===== src/rtl/apb_pkg.sv =====
// Shared types and helpers for the APB request arbiter: state encoding,
// strobe-width derivation and packed-bus slice offsets.
package apb_pkg;

  typedef enum logic [1:0] {
    StIdle   = 2'b00,
    StReq    = 2'b01,
    StSetup  = 2'b10,
    StAccess = 2'b11
  } arb_state_e;

  function automatic int unsigned strb_width(input int unsigned data_width);
    return data_width / 8;
  endfunction

  // Low bit of element idx in a packed bus of width-bit elements.
  function automatic int unsigned slice_lo(input int unsigned idx, input int unsigned width);
    return idx * width;
  endfunction

endpackage


===== src/rtl/apb_req_arbiter_if.sv =====
// Arbiter-to-APB-master command/completion bundle.
interface apb_req_arbiter_if
  import apb_pkg::*;
#(
  parameter int unsigned DATA_WIDTH      = 32,
  parameter int unsigned MAIN_ADDR_WIDTH = 32,
  localparam int unsigned STRB_WIDTH     = strb_width(DATA_WIDTH)
);

  logic                       transfer;
  logic [MAIN_ADDR_WIDTH-1:0] APB_ADDR;
  logic [DATA_WIDTH-1:0]      APB_WDATA;
  logic [STRB_WIDTH-1:0]      APB_STRB;
  logic                       APB_WRITE;
  logic                       APB_PREADY;
  logic [DATA_WIDTH-1:0]      APB_RDATA;

  // The arbiter drives commands; the APB master answers with ready/data.
  modport master (
    output transfer, APB_ADDR, APB_WDATA, APB_STRB, APB_WRITE,
    input  APB_PREADY, APB_RDATA
  );

  modport slave (
    input  transfer, APB_ADDR, APB_WDATA, APB_STRB, APB_WRITE,
    output APB_PREADY, APB_RDATA
  );

endinterface


===== src/rtl/apb_rr_picker.sv =====
// Combinational round-robin picker: first active request after ptr, wrapping.
module apb_rr_picker #(
  parameter int unsigned NUM_REQ   = 4,
  parameter int unsigned IDX_WIDTH = $clog2(NUM_REQ)
) (
  input  logic [NUM_REQ-1:0]   req,
  input  logic [IDX_WIDTH-1:0] ptr,
  output logic [IDX_WIDTH-1:0] winner,
  output logic                 valid
);

  assign valid = |req;

  // Walk from the farthest candidate back to ptr+1 so the nearest one wins.
  always_comb begin
    winner = '0;
    for (int i = int'(NUM_REQ); i > 0; i--) begin
      if (req[(int'(ptr) + i) % int'(NUM_REQ)]) begin
        winner = IDX_WIDTH'((int'(ptr) + i) % int'(NUM_REQ));
      end
    end
  end

endmodule


===== src/rtl/apb_req_arbiter.sv =====
// Round-robin arbiter sharing one APB master among NUM_REQ requesters;
// latches the winner's command and returns completion/read data to it.
module apb_req_arbiter
  import apb_pkg::*;
#(
  parameter int unsigned NUM_REQ         = 4,
  parameter int unsigned DATA_WIDTH      = 32,
  parameter int unsigned MAIN_ADDR_WIDTH = 32,
  localparam int unsigned STRB_WIDTH     = strb_width(DATA_WIDTH),
  localparam int unsigned IDX_WIDTH      = $clog2(NUM_REQ)
) (
  input  logic                               PCLK,
  input  logic                               PRESET_n,
  input  logic [NUM_REQ-1:0]                 req,
  input  logic [NUM_REQ-1:0]                 req_write,
  input  logic [NUM_REQ*MAIN_ADDR_WIDTH-1:0] req_addr,
  input  logic [NUM_REQ*DATA_WIDTH-1:0]      req_wdata,
  input  logic [NUM_REQ*STRB_WIDTH-1:0]      req_strb,
  output logic [NUM_REQ-1:0]                 gnt,
  output logic [NUM_REQ-1:0]                 done,
  output logic [DATA_WIDTH-1:0]              rdata,
  output logic                               busy,
  output logic [IDX_WIDTH-1:0]               owner,
  apb_req_arbiter_if.master                  apb
);

  arb_state_e                 state_q, state_d;
  logic [IDX_WIDTH-1:0]       ptr_q, ptr_d, owner_q, owner_d;
  logic [NUM_REQ-1:0]         gnt_q, gnt_d, done_q, done_d;
  logic [DATA_WIDTH-1:0]      rdata_q, rdata_d;
  logic                       busy_q, transfer_q, transfer_d;
  logic [MAIN_ADDR_WIDTH-1:0] addr_q, addr_d;
  logic [DATA_WIDTH-1:0]      wdata_q, wdata_d;
  logic [STRB_WIDTH-1:0]      strb_q, strb_d;
  logic                       write_q, write_d;

  logic [IDX_WIDTH-1:0]       pick_idx;
  logic                       pick_valid;
  int unsigned                pick_u;

  apb_rr_picker #(
    .NUM_REQ   (NUM_REQ),
    .IDX_WIDTH (IDX_WIDTH)
  ) u_picker (
    .req    (req),
    .ptr    (ptr_q),
    .winner (pick_idx),
    .valid  (pick_valid)
  );

  assign pick_u = 32'(pick_idx);

  always_comb begin
    state_d    = state_q;
    ptr_d      = ptr_q;
    owner_d    = owner_q;
    addr_d     = addr_q;
    wdata_d    = wdata_q;
    strb_d     = strb_q;
    write_d    = write_q;
    gnt_d      = '0;
    done_d     = '0;
    rdata_d    = '0;
    transfer_d = 1'b0;
    unique case (state_q)
      StIdle: begin
        if (pick_valid) begin
          addr_d  = req_addr[slice_lo(pick_u, MAIN_ADDR_WIDTH) +: MAIN_ADDR_WIDTH];
          wdata_d = req_wdata[slice_lo(pick_u, DATA_WIDTH) +: DATA_WIDTH];
          write_d = req_write[pick_idx];
          // Reads never carry byte strobes.
          strb_d  = req_write[pick_idx] ? req_strb[slice_lo(pick_u, STRB_WIDTH) +: STRB_WIDTH]
                                        : '0;
          owner_d = pick_idx;
          ptr_d   = pick_idx;
          gnt_d[pick_idx] = 1'b1;
          transfer_d      = 1'b1;
          state_d         = StReq;
        end
      end
      StReq:   state_d = StSetup;
      StSetup: state_d = StAccess;
      StAccess: begin
        if (apb.APB_PREADY) begin
          done_d[owner_q] = 1'b1;
          rdata_d         = apb.APB_RDATA;
          state_d         = StIdle;
        end
      end
      default: state_d = StIdle;
    endcase
  end

  always_ff @(posedge PCLK or negedge PRESET_n) begin
    if (!PRESET_n) begin
      state_q    <= StIdle;
      ptr_q      <= IDX_WIDTH'(NUM_REQ - 1);
      owner_q    <= '0;
      addr_q     <= '0;
      wdata_q    <= '0;
      strb_q     <= '0;
      write_q    <= 1'b0;
      gnt_q      <= '0;
      done_q     <= '0;
      rdata_q    <= '0;
      transfer_q <= 1'b0;
      busy_q     <= 1'b0;
    end else begin
      state_q    <= state_d;
      ptr_q      <= ptr_d;
      owner_q    <= owner_d;
      addr_q     <= addr_d;
      wdata_q    <= wdata_d;
      strb_q     <= strb_d;
      write_q    <= write_d;
      gnt_q      <= gnt_d;
      done_q     <= done_d;
      rdata_q    <= rdata_d;
      transfer_q <= transfer_d;
      busy_q     <= (state_d != StIdle);
    end
  end

  assign gnt           = gnt_q;
  assign done          = done_q;
  assign rdata         = rdata_q;
  assign busy          = busy_q;
  assign owner         = owner_q;
  assign apb.transfer  = transfer_q;
  assign apb.APB_ADDR  = addr_q;
  assign apb.APB_WDATA = wdata_q;
  assign apb.APB_STRB  = strb_q;
  assign apb.APB_WRITE = write_q;

endmodule

===== src/flat_wrapper.sv =====
// flat-port wrapper written by rule: the top's interface ports become plain ports
module apb_req_arbiter_flat import apb_pkg::*;
#(
  parameter int unsigned NUM_REQ         = 4,
  parameter int unsigned DATA_WIDTH      = 32,
  parameter int unsigned MAIN_ADDR_WIDTH = 32,
  localparam int unsigned STRB_WIDTH     = strb_width(DATA_WIDTH),
  localparam int unsigned IDX_WIDTH      = $clog2(NUM_REQ)
)
  (PCLK, PRESET_n, req, req_write, req_addr, req_wdata, req_strb, gnt, done, rdata, busy, owner, apb_transfer, apb_APB_ADDR, apb_APB_WDATA, apb_APB_STRB, apb_APB_WRITE, apb_APB_PREADY, apb_APB_RDATA);
  apb_req_arbiter_if #(.DATA_WIDTH(DATA_WIDTH), .MAIN_ADDR_WIDTH(MAIN_ADDR_WIDTH)) apb_i ();
  input  logic PCLK;
  input  logic PRESET_n;
  input  logic [NUM_REQ-1:0] req;
  input  logic [NUM_REQ-1:0] req_write;
  input  logic [NUM_REQ*MAIN_ADDR_WIDTH-1:0] req_addr;
  input  logic [NUM_REQ*DATA_WIDTH-1:0] req_wdata;
  input  logic [NUM_REQ*STRB_WIDTH-1:0] req_strb;
  output logic [NUM_REQ-1:0] gnt;
  output logic [NUM_REQ-1:0] done;
  output logic [DATA_WIDTH-1:0] rdata;
  output logic busy;
  output logic [IDX_WIDTH-1:0] owner;
  output wire logic [$bits(apb_i.transfer)-1:0] apb_transfer;
  output wire logic [$bits(apb_i.APB_ADDR)-1:0] apb_APB_ADDR;
  output wire logic [$bits(apb_i.APB_WDATA)-1:0] apb_APB_WDATA;
  output wire logic [$bits(apb_i.APB_STRB)-1:0] apb_APB_STRB;
  output wire logic [$bits(apb_i.APB_WRITE)-1:0] apb_APB_WRITE;
  input wire logic [$bits(apb_i.APB_PREADY)-1:0] apb_APB_PREADY;
  input wire logic [$bits(apb_i.APB_RDATA)-1:0] apb_APB_RDATA;
  assign apb_transfer = apb_i.transfer;
  assign apb_APB_ADDR = apb_i.APB_ADDR;
  assign apb_APB_WDATA = apb_i.APB_WDATA;
  assign apb_APB_STRB = apb_i.APB_STRB;
  assign apb_APB_WRITE = apb_i.APB_WRITE;
  assign apb_i.APB_PREADY = apb_APB_PREADY;
  assign apb_i.APB_RDATA = apb_APB_RDATA;
  apb_req_arbiter #(.NUM_REQ(NUM_REQ), .DATA_WIDTH(DATA_WIDTH), .MAIN_ADDR_WIDTH(MAIN_ADDR_WIDTH)) u_core (.PCLK(PCLK), .PRESET_n(PRESET_n), .req(req), .req_write(req_write), .req_addr(req_addr), .req_wdata(req_wdata), .req_strb(req_strb), .gnt(gnt), .done(done), .rdata(rdata), .busy(busy), .owner(owner), .apb(apb_i));
endmodule

===== config.mk =====
export PLATFORM = asap7
export DESIGN_NAME = apb_req_arbiter_flat
export DESIGN_NICKNAME = d
export VERILOG_FILES = /design/src/rtl/apb_pkg.sv /design/src/rtl/apb_req_arbiter_if.sv /design/src/rtl/apb_rr_picker.sv /design/src/rtl/apb_req_arbiter.sv /design/src/flat_wrapper.sv
export SDC_FILE = /design/constraint.sdc
export NUM_CORES = 1
export LEC_CHECK = 0
export BUFFER_PORTS_ARGS = -buffer_cell BUFx2_ASAP7_75t_R
export CORE_AREA = 0.8 0.8 16.3 16.5
export CORNER = TC
export DETAILED_ROUTE_END_ITERATION = 10
export DIE_AREA = 0 0 17.1 17.3
export GPL_ROUTABILITY_DRIVEN = 0
export HOLD_SLACK_MARGIN = 3.0
export PLACE_DENSITY = 0.79
export SYNTH_ARGS = -nofsm -noshare
export SYNTH_HDL_FRONTEND = slang
export SYNTH_SLANG_ARGS = --single-unit

===== constraint.sdc =====
# times in ps, capacitances in fF
create_clock -name PCLK -period 310 [get_ports PCLK]
set_clock_uncertainty 5 [all_clocks]
set_input_delay 31 -clock PCLK [delete_from_list [all_inputs] [get_ports PCLK]]
set_output_delay 31 -clock PCLK [all_outputs]
set_load 2 [all_outputs]

======== Word-level counts from Yosys, hierarchy flattened ========
Index checks and enable logic that the tools add are counted.
word-level totals
  register bits after elaboration ......... 117
  input port bits ......................... 315
  output and inout port bits .............. 113
cells by class
  $add $sub $neg .......................... 4
  magnitude comparators ................... 8
  equality and inequality tests ........... 3
  shift-type cells ........................ 3
  multiplexer cells ....................... 34
  bitwise gates (word level) .............. 4
  reductions and logical operators ........ 10
operator list
  kind                                                                                 count
  128-bit by 8-bit variable part select with 32-bit output                             2
  32-bit two-way mux                                                                   2
  4-bit two-way mux                                                                    5
  3-bit by 4-bit less-than comparator with 1-bit output, second input constant         4
  16-bit by 5-bit variable part select with 4-bit output                               1
  1-bit two-way mux                                                                    13
  2-bit two-way mux                                                                    6
  1-bit binary-select mux with 2-bit select                                            5
  2-bit case mux with 4 select lines                                                   1
  2-bit OR reduction                                                                   4
  2-bit by 3-bit less-than comparator with 1-bit output, second input constant         2
  2-bit by 1-bit adder with 2-bit output, second input constant                        2
  2-bit adder, second input constant                                                   2
  1-bit AND, first input constant                                                      4
  1-bit demux with 2-bit select                                                        2
  2-bit == test, second input constant                                                 2
  2-bit by 1-bit greater-or-equal comparator with 1-bit output, second input constant  2
  4-bit OR reduction                                                                   1
  2-bit by 1-bit == test with 1-bit output, second input constant                      1
  1-bit logical AND                                                                    2
  2-bit zero test                                                                      1
  2-bit AND reduction                                                                  1
  2-bit nonzero test                                                                   1

======== Logic depth before layout (Yosys ltp) ========
Gate-level depths: netlist of run 1.
  depth after elaboration ................. 16
  gate-level depth with buffers ........... 9
  depth with buffers taken out ............ 7

======== Modules after synthesis ========
From an unflattened synthesis of run 1, not the netlist that was laid out.
second synthesis, totals
  cells, all modules ...................... 792
  area, all modules ....................... 111.537 µm²
by module, submodules not included
  module           times used  cells an instance  area each (µm²)
  apb_req_arbiter  1           776                110.239
  apb_rr_picker    1           16                 1.298

======== Worst setup path before layout of run 1 ========
Ideal clock, no wire load.
  kind .................................... register -> register
  start ................................... register u_core.ptr_q[1]
  end ..................................... register u_core.addr_q[29] (netlist: u_core.apb.APB_ADDR[29])
  data arrival time ....................... 281.1 ps
  data required time ...................... 283.7 ps
  setup slack ............................. 2.6 ps
  cell stages (with the launch flop) ...... 9
  buffers on the path ..................... 3
  clock period less this slack ............ 307.4 ps
  cell sequence ........................... DFFASRHQNx1 -> INVx1 -> AOI221x1 -> OAI21x1 -> BUFx2 -> BUFx2 -> BUFx2 -> AO21x1 -> AO221x1
on the way
  word-level cells in the longest chain between the ends .. 9
  elaborated cells on any way between the ends .. 21
  those cells by class .................... add/sub: 4; shift: 1; mux: 16
RTL lines
  item                                                          line                                      text
  start, declared                                               apb_req_arbiter.sv:28                     logic [IDX_WIDTH-1:0] ptr_q, ptr_d, owner_q, owner_d;
  start signal, assigned                                        apb_req_arbiter.sv:97                     ptr_q <= IDX_WIDTH'(NUM_REQ - 1);
  start signal, assigned                                        apb_req_arbiter.sv:110                    ptr_q <= ptr_d;
  2-bit by 1-bit adder with 2-bit output                        apb_rr_picker.sv:18, apb_rr_picker.sv:19
  1-bit binary-select mux with 2-bit select                     apb_rr_picker.sv:18                       if (req[(int'(ptr) + i) % int'(NUM_REQ)]) begin
  1-bit two-way mux (not written as such) (2 in series)         apb_rr_picker.sv:18
  2-bit two-way mux (3 in series)                               apb_rr_picker.sv:18
  2-bit two-way mux (*)                                         apb_rr_picker.sv:18
  128-bit by 8-bit variable part select with 32-bit output (*)  apb_req_arbiter.sv:68                     addr_d = req_addr[slice_lo(pick_u, MAIN_ADDR_WIDTH) +: MAIN_ADDR_WIDTH];
  end signal, assigned                                          apb_req_arbiter.sv:112                    addr_q <= addr_d;
  end, declared                                                 apb_req_arbiter.sv:32                     logic [MAIN_ADDR_WIDTH-1:0] addr_q, addr_d;
Every way passes the cells marked *; elsewhere a longest branch is shown, timed or not. The select of a mux whose other input is x is not followed.
A chain may end at the register's enable or synchronous reset.

======== Final worst setup path of run 1 ========
  start ................................... register u_core.ptr_q[1]
  end ..................................... register u_core.addr_q[31] (netlist: u_core.apb.APB_ADDR[31])
The elaborated chain is that of the path after synthesis.

==> results.toml, run 1 <==
[run_status]
status = "finished with violations"
violations = "setup timing"

[clocking]
cts_max_path_buffers = 2
cts_tree = "done"
cts_buffers = 17
clk_latency_ps = 85
cts.clk_slew.worst_paths_ps = 15
root_buffer = "BUFx4"
ctsHtreeMaxLevel = 4
cts.sinks = 117

[drt]
routed_wl_um = 4477
dr.first_iter.drc_count = 271
vias = 12570
wl_per_cell_um = 2.368
dr.pass1.iters = 4
ant_nets = 0
drc_errors = 0
via_per_inst = 6.646

[worst_setup_path]
required_ps = 369
r2r_cells = 7
crit_type = "reg -> reg"
critPathCaptureType = "register"
reg2reg_to = "u_core.apb.APB_ADDR[31]"
rr_startpoint = "u_core.ptr_q[1]"
worstPathArrival_ps = 370
r2r_slack_ps = -0.5
cp_max_fo = 12
worst_setup_path_start_kind = "register"

[die]
die_w_um = 17.10
dieArea_um2 = 295.8
die_y_um = 17.30
rows = 58
core_area_um2 = 241.9
io_pins = 428
start_util = 0.4212

[grt]
track_usage = 0.1512
grt_max_degree = 86
grt_pass1_wl_um = 5739
grt_pass1_vias = 11310
overflow = 0

[power_and_ir_drop]
combPwrFrac = 0.581
p_leak_nw = 152.1
p_clk_frac = 0.178
internal_power_mw = 1.795
total_power_mw = 2.916
vdd_drop_max_mv = 6.867
sw_frac_of_total = 0.3843
switching_power_mw = 1.121
power.density_nw_per_um2 = 15960
seqPwrFrac = 0.240

[hold_path]
hold_end = "u_core.apb.APB_ADDR[10]"
holdCritStartpoint = "req_addr[42]"
holdPathStages = 4
hold_path.class = "in -> reg"

[synth]
synth_warnings = 1
yosys.area.top_type = "DFFASRHQNx1"
netlist.area_leader.share = 0.4354
yosys-top-cells-count = "AND2x2, INVx1, DFFASRHQNx1, AND3x1, BUFx2"
synthTopCellsByArea = "DFFASRHQNx1, AND2x2, INVx1"
ys_async_sr_fraction = 1.000
syn_area_per_cell_um2 = 0.1306
netlist_instances = 780
synth_seq_cells = 117
synth_ff_type = "DFFASRHQNx1"
synth_seq_area_share = 0.4354
yosysMostFrequentCell = "AND2x2"
syn_area_um2 = 101.9
synth_cell_type_count = 25

[timing]
fin_ws_ps = -0.5121
hold_viol_final = 0
slew_headroom = 0.5206
period_share = 1.002
setup_viol = 3
worst_slew_pin_slew_ps = 153.4
fmax_ghz = 3.220
rsz0062_at_grt = "yes"
fin_crit_ps = 310.5
slew_violations = 0

[place]
dp_hpwl_um = 2429
post-place-ws_ps = -8.013
placement.io_buffers = 427

[layout]
nNetsFinal = 2077
antenna_cells = 0
area_delta_synth_final_pct = 79.33
utilization = 0.7554
drive_gt1_frac = 0.6625

[job]
drv_cap = 0
==> through the flow <==
step                      hold WS [ps]  cells  setup TNS, ps  instance area (µm²)
final                            5.487   1891         -1.072                182.7
after global routing             3.124   1891         -220.7                182.7
after CTS                       -17.51   1735              0                166.9
after detailed placement         43.57   1410         -191.9                140.2
after global placement           43.65   1410              0                140.2
after floorplan                -0.6676    896              0                106.9
==> state kept, by name, indices dropped and copies added, names as in the netlist, 2 cells and up <==
register	count
u_core.ptr_q	2
u_core.apb.APB_STRB	4
u_core.owner	2
u_core.rdata	32
u_core.done	4
u_core.state_q	2
u_core.gnt	4
u_core.apb.APB_WDATA	32
u_core.apb.APB_ADDR	32
==> worst max-delay path, cell delays in order (launching register included) <==
cell and delay [ps]:
DFFASRHQNx1 69, BUFx3 29, AOI221x1 28, OA21x2 40, BUFx6f 21, AND2x2 34, AO221x1 37, AO22x1 26
==> timing repair <==
action	4_1_cts	5_1_grt
setup endpoints to repair	45	54
resized for setup	0	92
setup buffers	3	11
cloned	0	12
hold buffers	290	135
hold endpoints to repair	129	40
pin swaps	2	47
==> layout make-up <==
| type | count | area, µm² |
|---|---|---|
| Multi-Input combinational cell | 483 | 49.76 |
| Fill cell | 963 | 59.17 |
| Clock inverter | 11 | 1.094 |
| Tie cell | 117 | 5.118 |
| Clock buffer | 21 | 4.155 |
| Tap cell | 116 | 3.383 |
| Sequential cell | 117 | 44.35 |
| Inverter | 120 | 5.278 |
| Timing Repair Buffer | 906 | 69.55 |
==> worst max path at each step <==
stage | from | to | cells after the start
2_1_floorplan | u_core.ptr_q[1] | u_core.apb.APB_ADDR[29] | 8
3_3_place_gp | u_core.ptr_q[0] | u_core.apb.APB_ADDR[29] | 6
3_5_place_dp | u_core.ptr_q[0] | u_core.apb.APB_ADDR[12] | 6
4_1_cts | u_core.ptr_q[0] | u_core.apb.APB_ADDR[9] | 7
5_1_grt | u_core.ptr_q[1] | u_core.apb.APB_ADDR[31] | 7
6_report | u_core.ptr_q[1] | u_core.apb.APB_ADDR[31] | 7
==> cells in the final DEF (no fill, tap or decap), types with 4 or more instances in the layout <==
cell type and count:
AND2x2 153, AND2x4 28, AND3x1 57, AO21x1 28, AO221x1 22, AO22x1 10, AO22x2 15, AO32x1 26
AOI21x1 27, BUFx10 20, BUFx12f 8, BUFx2 849, BUFx3 23, BUFx4f 9, BUFx6f 15, DFFASRHQNx1 117
INVx1 118, INVx4 4, INVx6 4, NAND2x1 31, OA21x2 31, OR3x1 20, OR4x1 21, TIEHIx1 117
==> power by group through the flow <==
stage | registers, mW | logic (mW) | clock network (mW)
finish | 0.701 | 1.70 | 0.520
global route | 0.707 | 1.75 | 0.533
CTS | 0.694 | 1.41 | 0.516
detailed placement | 0.704 | 1.32 | 0
global placement | 0.700 | 1.31 | 0
floorplan | 0.695 | 0.958 | 0
==> logic make-up (layout without fill, tap and decap cells) <==
group | Yosys count | count (layout) | synth area share
AOI/OAI and AO/OA | 166 | 166 | 0.1904
and+or+nand+nor | 317 | 317 | 0.2784
buffers and inverters | 179 | 1058 | 0.09546
other | 1 | 117 | 0.0004294
DFF | 117 | 117 | 0.4354
==> metal layers <==
metal	up-vias	track usage	wire length, µm
M2	6289	0.3031	1243
M3	1516	0.3098	2268
M5	2	0.05613	284
M1	4434	-	-
M7	-	0	0
M6	2	0	0
M4	324	0.07381	680
Power figures use the tool's default switching activity.
==> run 2: changes to the inputs <==
--- a/config.mk
+++ b/config.mk
@@ -14,4 +14,5 @@
 export HOLD_SLACK_MARGIN = 3.0
 export PLACE_DENSITY = 0.79
+export SETUP_SLACK_MARGIN = 40.0
 export SYNTH_ARGS = -nofsm -noshare
 export SYNTH_HDL_FRONTEND = slang
==> constraint.sdc (replaced) <==
# times in ps, capacitances in fF
create_clock -name PCLK -period 310 [get_ports PCLK]
set_clock_uncertainty 5 [all_clocks]
set_input_delay 15.5 -clock PCLK [delete_from_list [all_inputs] [get_ports PCLK]]
set_output_delay 15.5 -clock PCLK [all_outputs]
set_load 2 [all_outputs]
==> run 2 against run 1 <==
The run still ends with setup timing unresolved. Via count is 16% higher. Routed wire length grew 22%. First-iteration DRC count increased by 14%. Combinational power increased by 7%. Critical path type unchanged. Largest cell class unchanged.
==> results.toml, run 2 (same netlist as run 1, synthesis figures left out) <==
[run_status]
status = "finished with violations"
violations = "setup timing"

[timing]
fmax_ghz = 3.162
setup_viol = 30
hold_viol_final = 0
rsz0062_at_grt = "yes"
period_share = 1.020
worst_slew_pin_slew_ps = 138.9
fin_ws_ps = -6.212
slew_violations = 0
fin_crit_ps = 316.2
slew_headroom = 0.5661

[die]
die_w_um = 17.10
die_y_um = 17.30
core_area_um2 = 241.9
io_pins = 428
start_util = 0.4212
dieArea_um2 = 295.8
rows = 58

[layout]
nNetsFinal = 2311
seq_area_um2 = 44.35
fillCellCount = 769
multi_input_area_um2 = 50.75
antenna_cells = 0
drive_gt1_frac = 0.6959
final_common_cell = "BUFx2"
layout_common_cells = "BUFx2, AND2x2, INVx1"
utilization = 0.8340
area_delta_synth_final_pct = 98.01

[grt]
overflow = 0
grt_pass1_vias = 11510
grt_pass1_wl_um = 5963
track_usage = 0.1586
grt_max_degree = 62

[worst_setup_path]
crit_type = "reg -> reg"
worstPathArrival_ps = 374
critPathCaptureType = "register"
rr_startpoint = "u_core.ptr_q[0]"
crit_start = "u_core.ptr_q[0]"
required_ps = 368
cp_max_fo = 28
worst_setup_path_start_kind = "register"

[clocking]
cts.sinks = 117
cts_buffers = 17
cts.clk_slew.worst_paths_ps = 18
clk_latency_ps = 84
ctsHtreeMaxLevel = 4
cts_tree = "done"
cts_max_path_buffers = 2
root_buffer = "BUFx4"

[power_and_ir_drop]
power.density_nw_per_um2 = 15060
p_leak_nw = 170.8
vdd_drop_max_mv = 6.936

[place]
placement.io_buffers = 427
dp_hpwl_um = 2398
post-place-ws_ps = -1.263

[drt]
vias = 14540
routed_wl_um = 5457
dr.pass1.iters = 4
dr.first_iter.drc_count = 308
via_per_inst = 6.842
wl_per_cell_um = 2.568
drc_errors = 0
ant_nets = 0

[job]
drv_cap = 0

[hold_path]
hold_path.class = "in -> reg"
holdCritStartpoint = "req_wdata[40]"
-- run 2: cell count changes in the layout (fill, tap and decap cells not counted), moves of 4 or more --
cell     delta
BUFx4f      -8
BUFx12f     +6
AO22x2     -14
AND2x4      +4
BUFx2     +229
AO22x1     +14
BUFx10      -4
-- run 2: final cells by class --
type / instances / area share
flip-flops and latches: 117 / 0.2199
inverters: 120 / 0.02609
clock buffers: 17 / 0.01670
repair buffers: 1134 / 0.4310
multi-input cells: 489 / 0.2516
tie cells: 117 / 0.02537
well taps: 116 / 0.01677
clock inverters: 15 / 0.01258
-- run 2: critical path: stages, from the launching register on --
cell	delay, ps
DFFASRHQNx1	66
BUFx3	27
AOI221x1	28
OA21x2	45
BUFx5	45
NAND2x1	15
AO32x1	35
AOI21x1	18
-- run 2: path summary, 6_finish.rpt --
kind	cells after the start	slack (ps)	to
max	7	-6	u_core.apb.APB_ADDR[27]
min	6	4	u_core.apb.APB_WDATA[8]
max reg2reg	7	-6	u_core.apb.APB_ADDR[27]
min reg2reg	1	62	u_core.owner[0]
max in group asynchronous	6	185	u_core.ptr_q[1]
min in group asynchronous	6	25	u_core.apb.APB_WDATA[3]
-- run 2: where the power goes --
| group | switching (mW) | internal, mW |
|---|---|---|
| combinational | 0.890 | 0.930 |
| sequential | 0.0867 | 0.621 |
| clock | 0.252 | 0.259 |
| total | 1.23 | 1.81 |
-- run 2: repair_timing --
item | 4_1_cts | 5_1_grt
hold buffers | 296 | 355
gates resized for setup | 35 | 53
gates cloned | 15 | 3
pin swaps | 11 | 29
setup endpoints to repair | 69 | 74
hold endpoints to repair | 222 | 102
setup buffers | 12 | 1
-- run 2: metal layers --
layer  GRT usage  wire [µm]  vias up
M1             -          -     4908
M2        0.3356       1394     7177
M3        0.3224       2715     1989
M4       0.06336        870      462
M5       0.05736        476        4
M6             0          0        0
M7             0          0        -
-- run 2: stage by stage --
step / power [mW] / hold WS (ps) / cells / instance area (µm²) / TNS (ps)
2_1_floorplan: 1.708 / -16.17 / 896 / 108.3 / 0
3_3_place_gp: 2.021 / 24.32 / 1411 / 140.8 / 0
3_5_place_dp: 2.034 / 24.54 / 1411 / 140.8 / -1.922
4_1_cts: 2.750 / -33.40 / 1766 / 172.4 / 0
5_1_grt: 3.097 / 1.595 / 2125 / 201.7 / -245.8
6_report: 3.038 / 3.595 / 2125 / 201.7 / -96.35
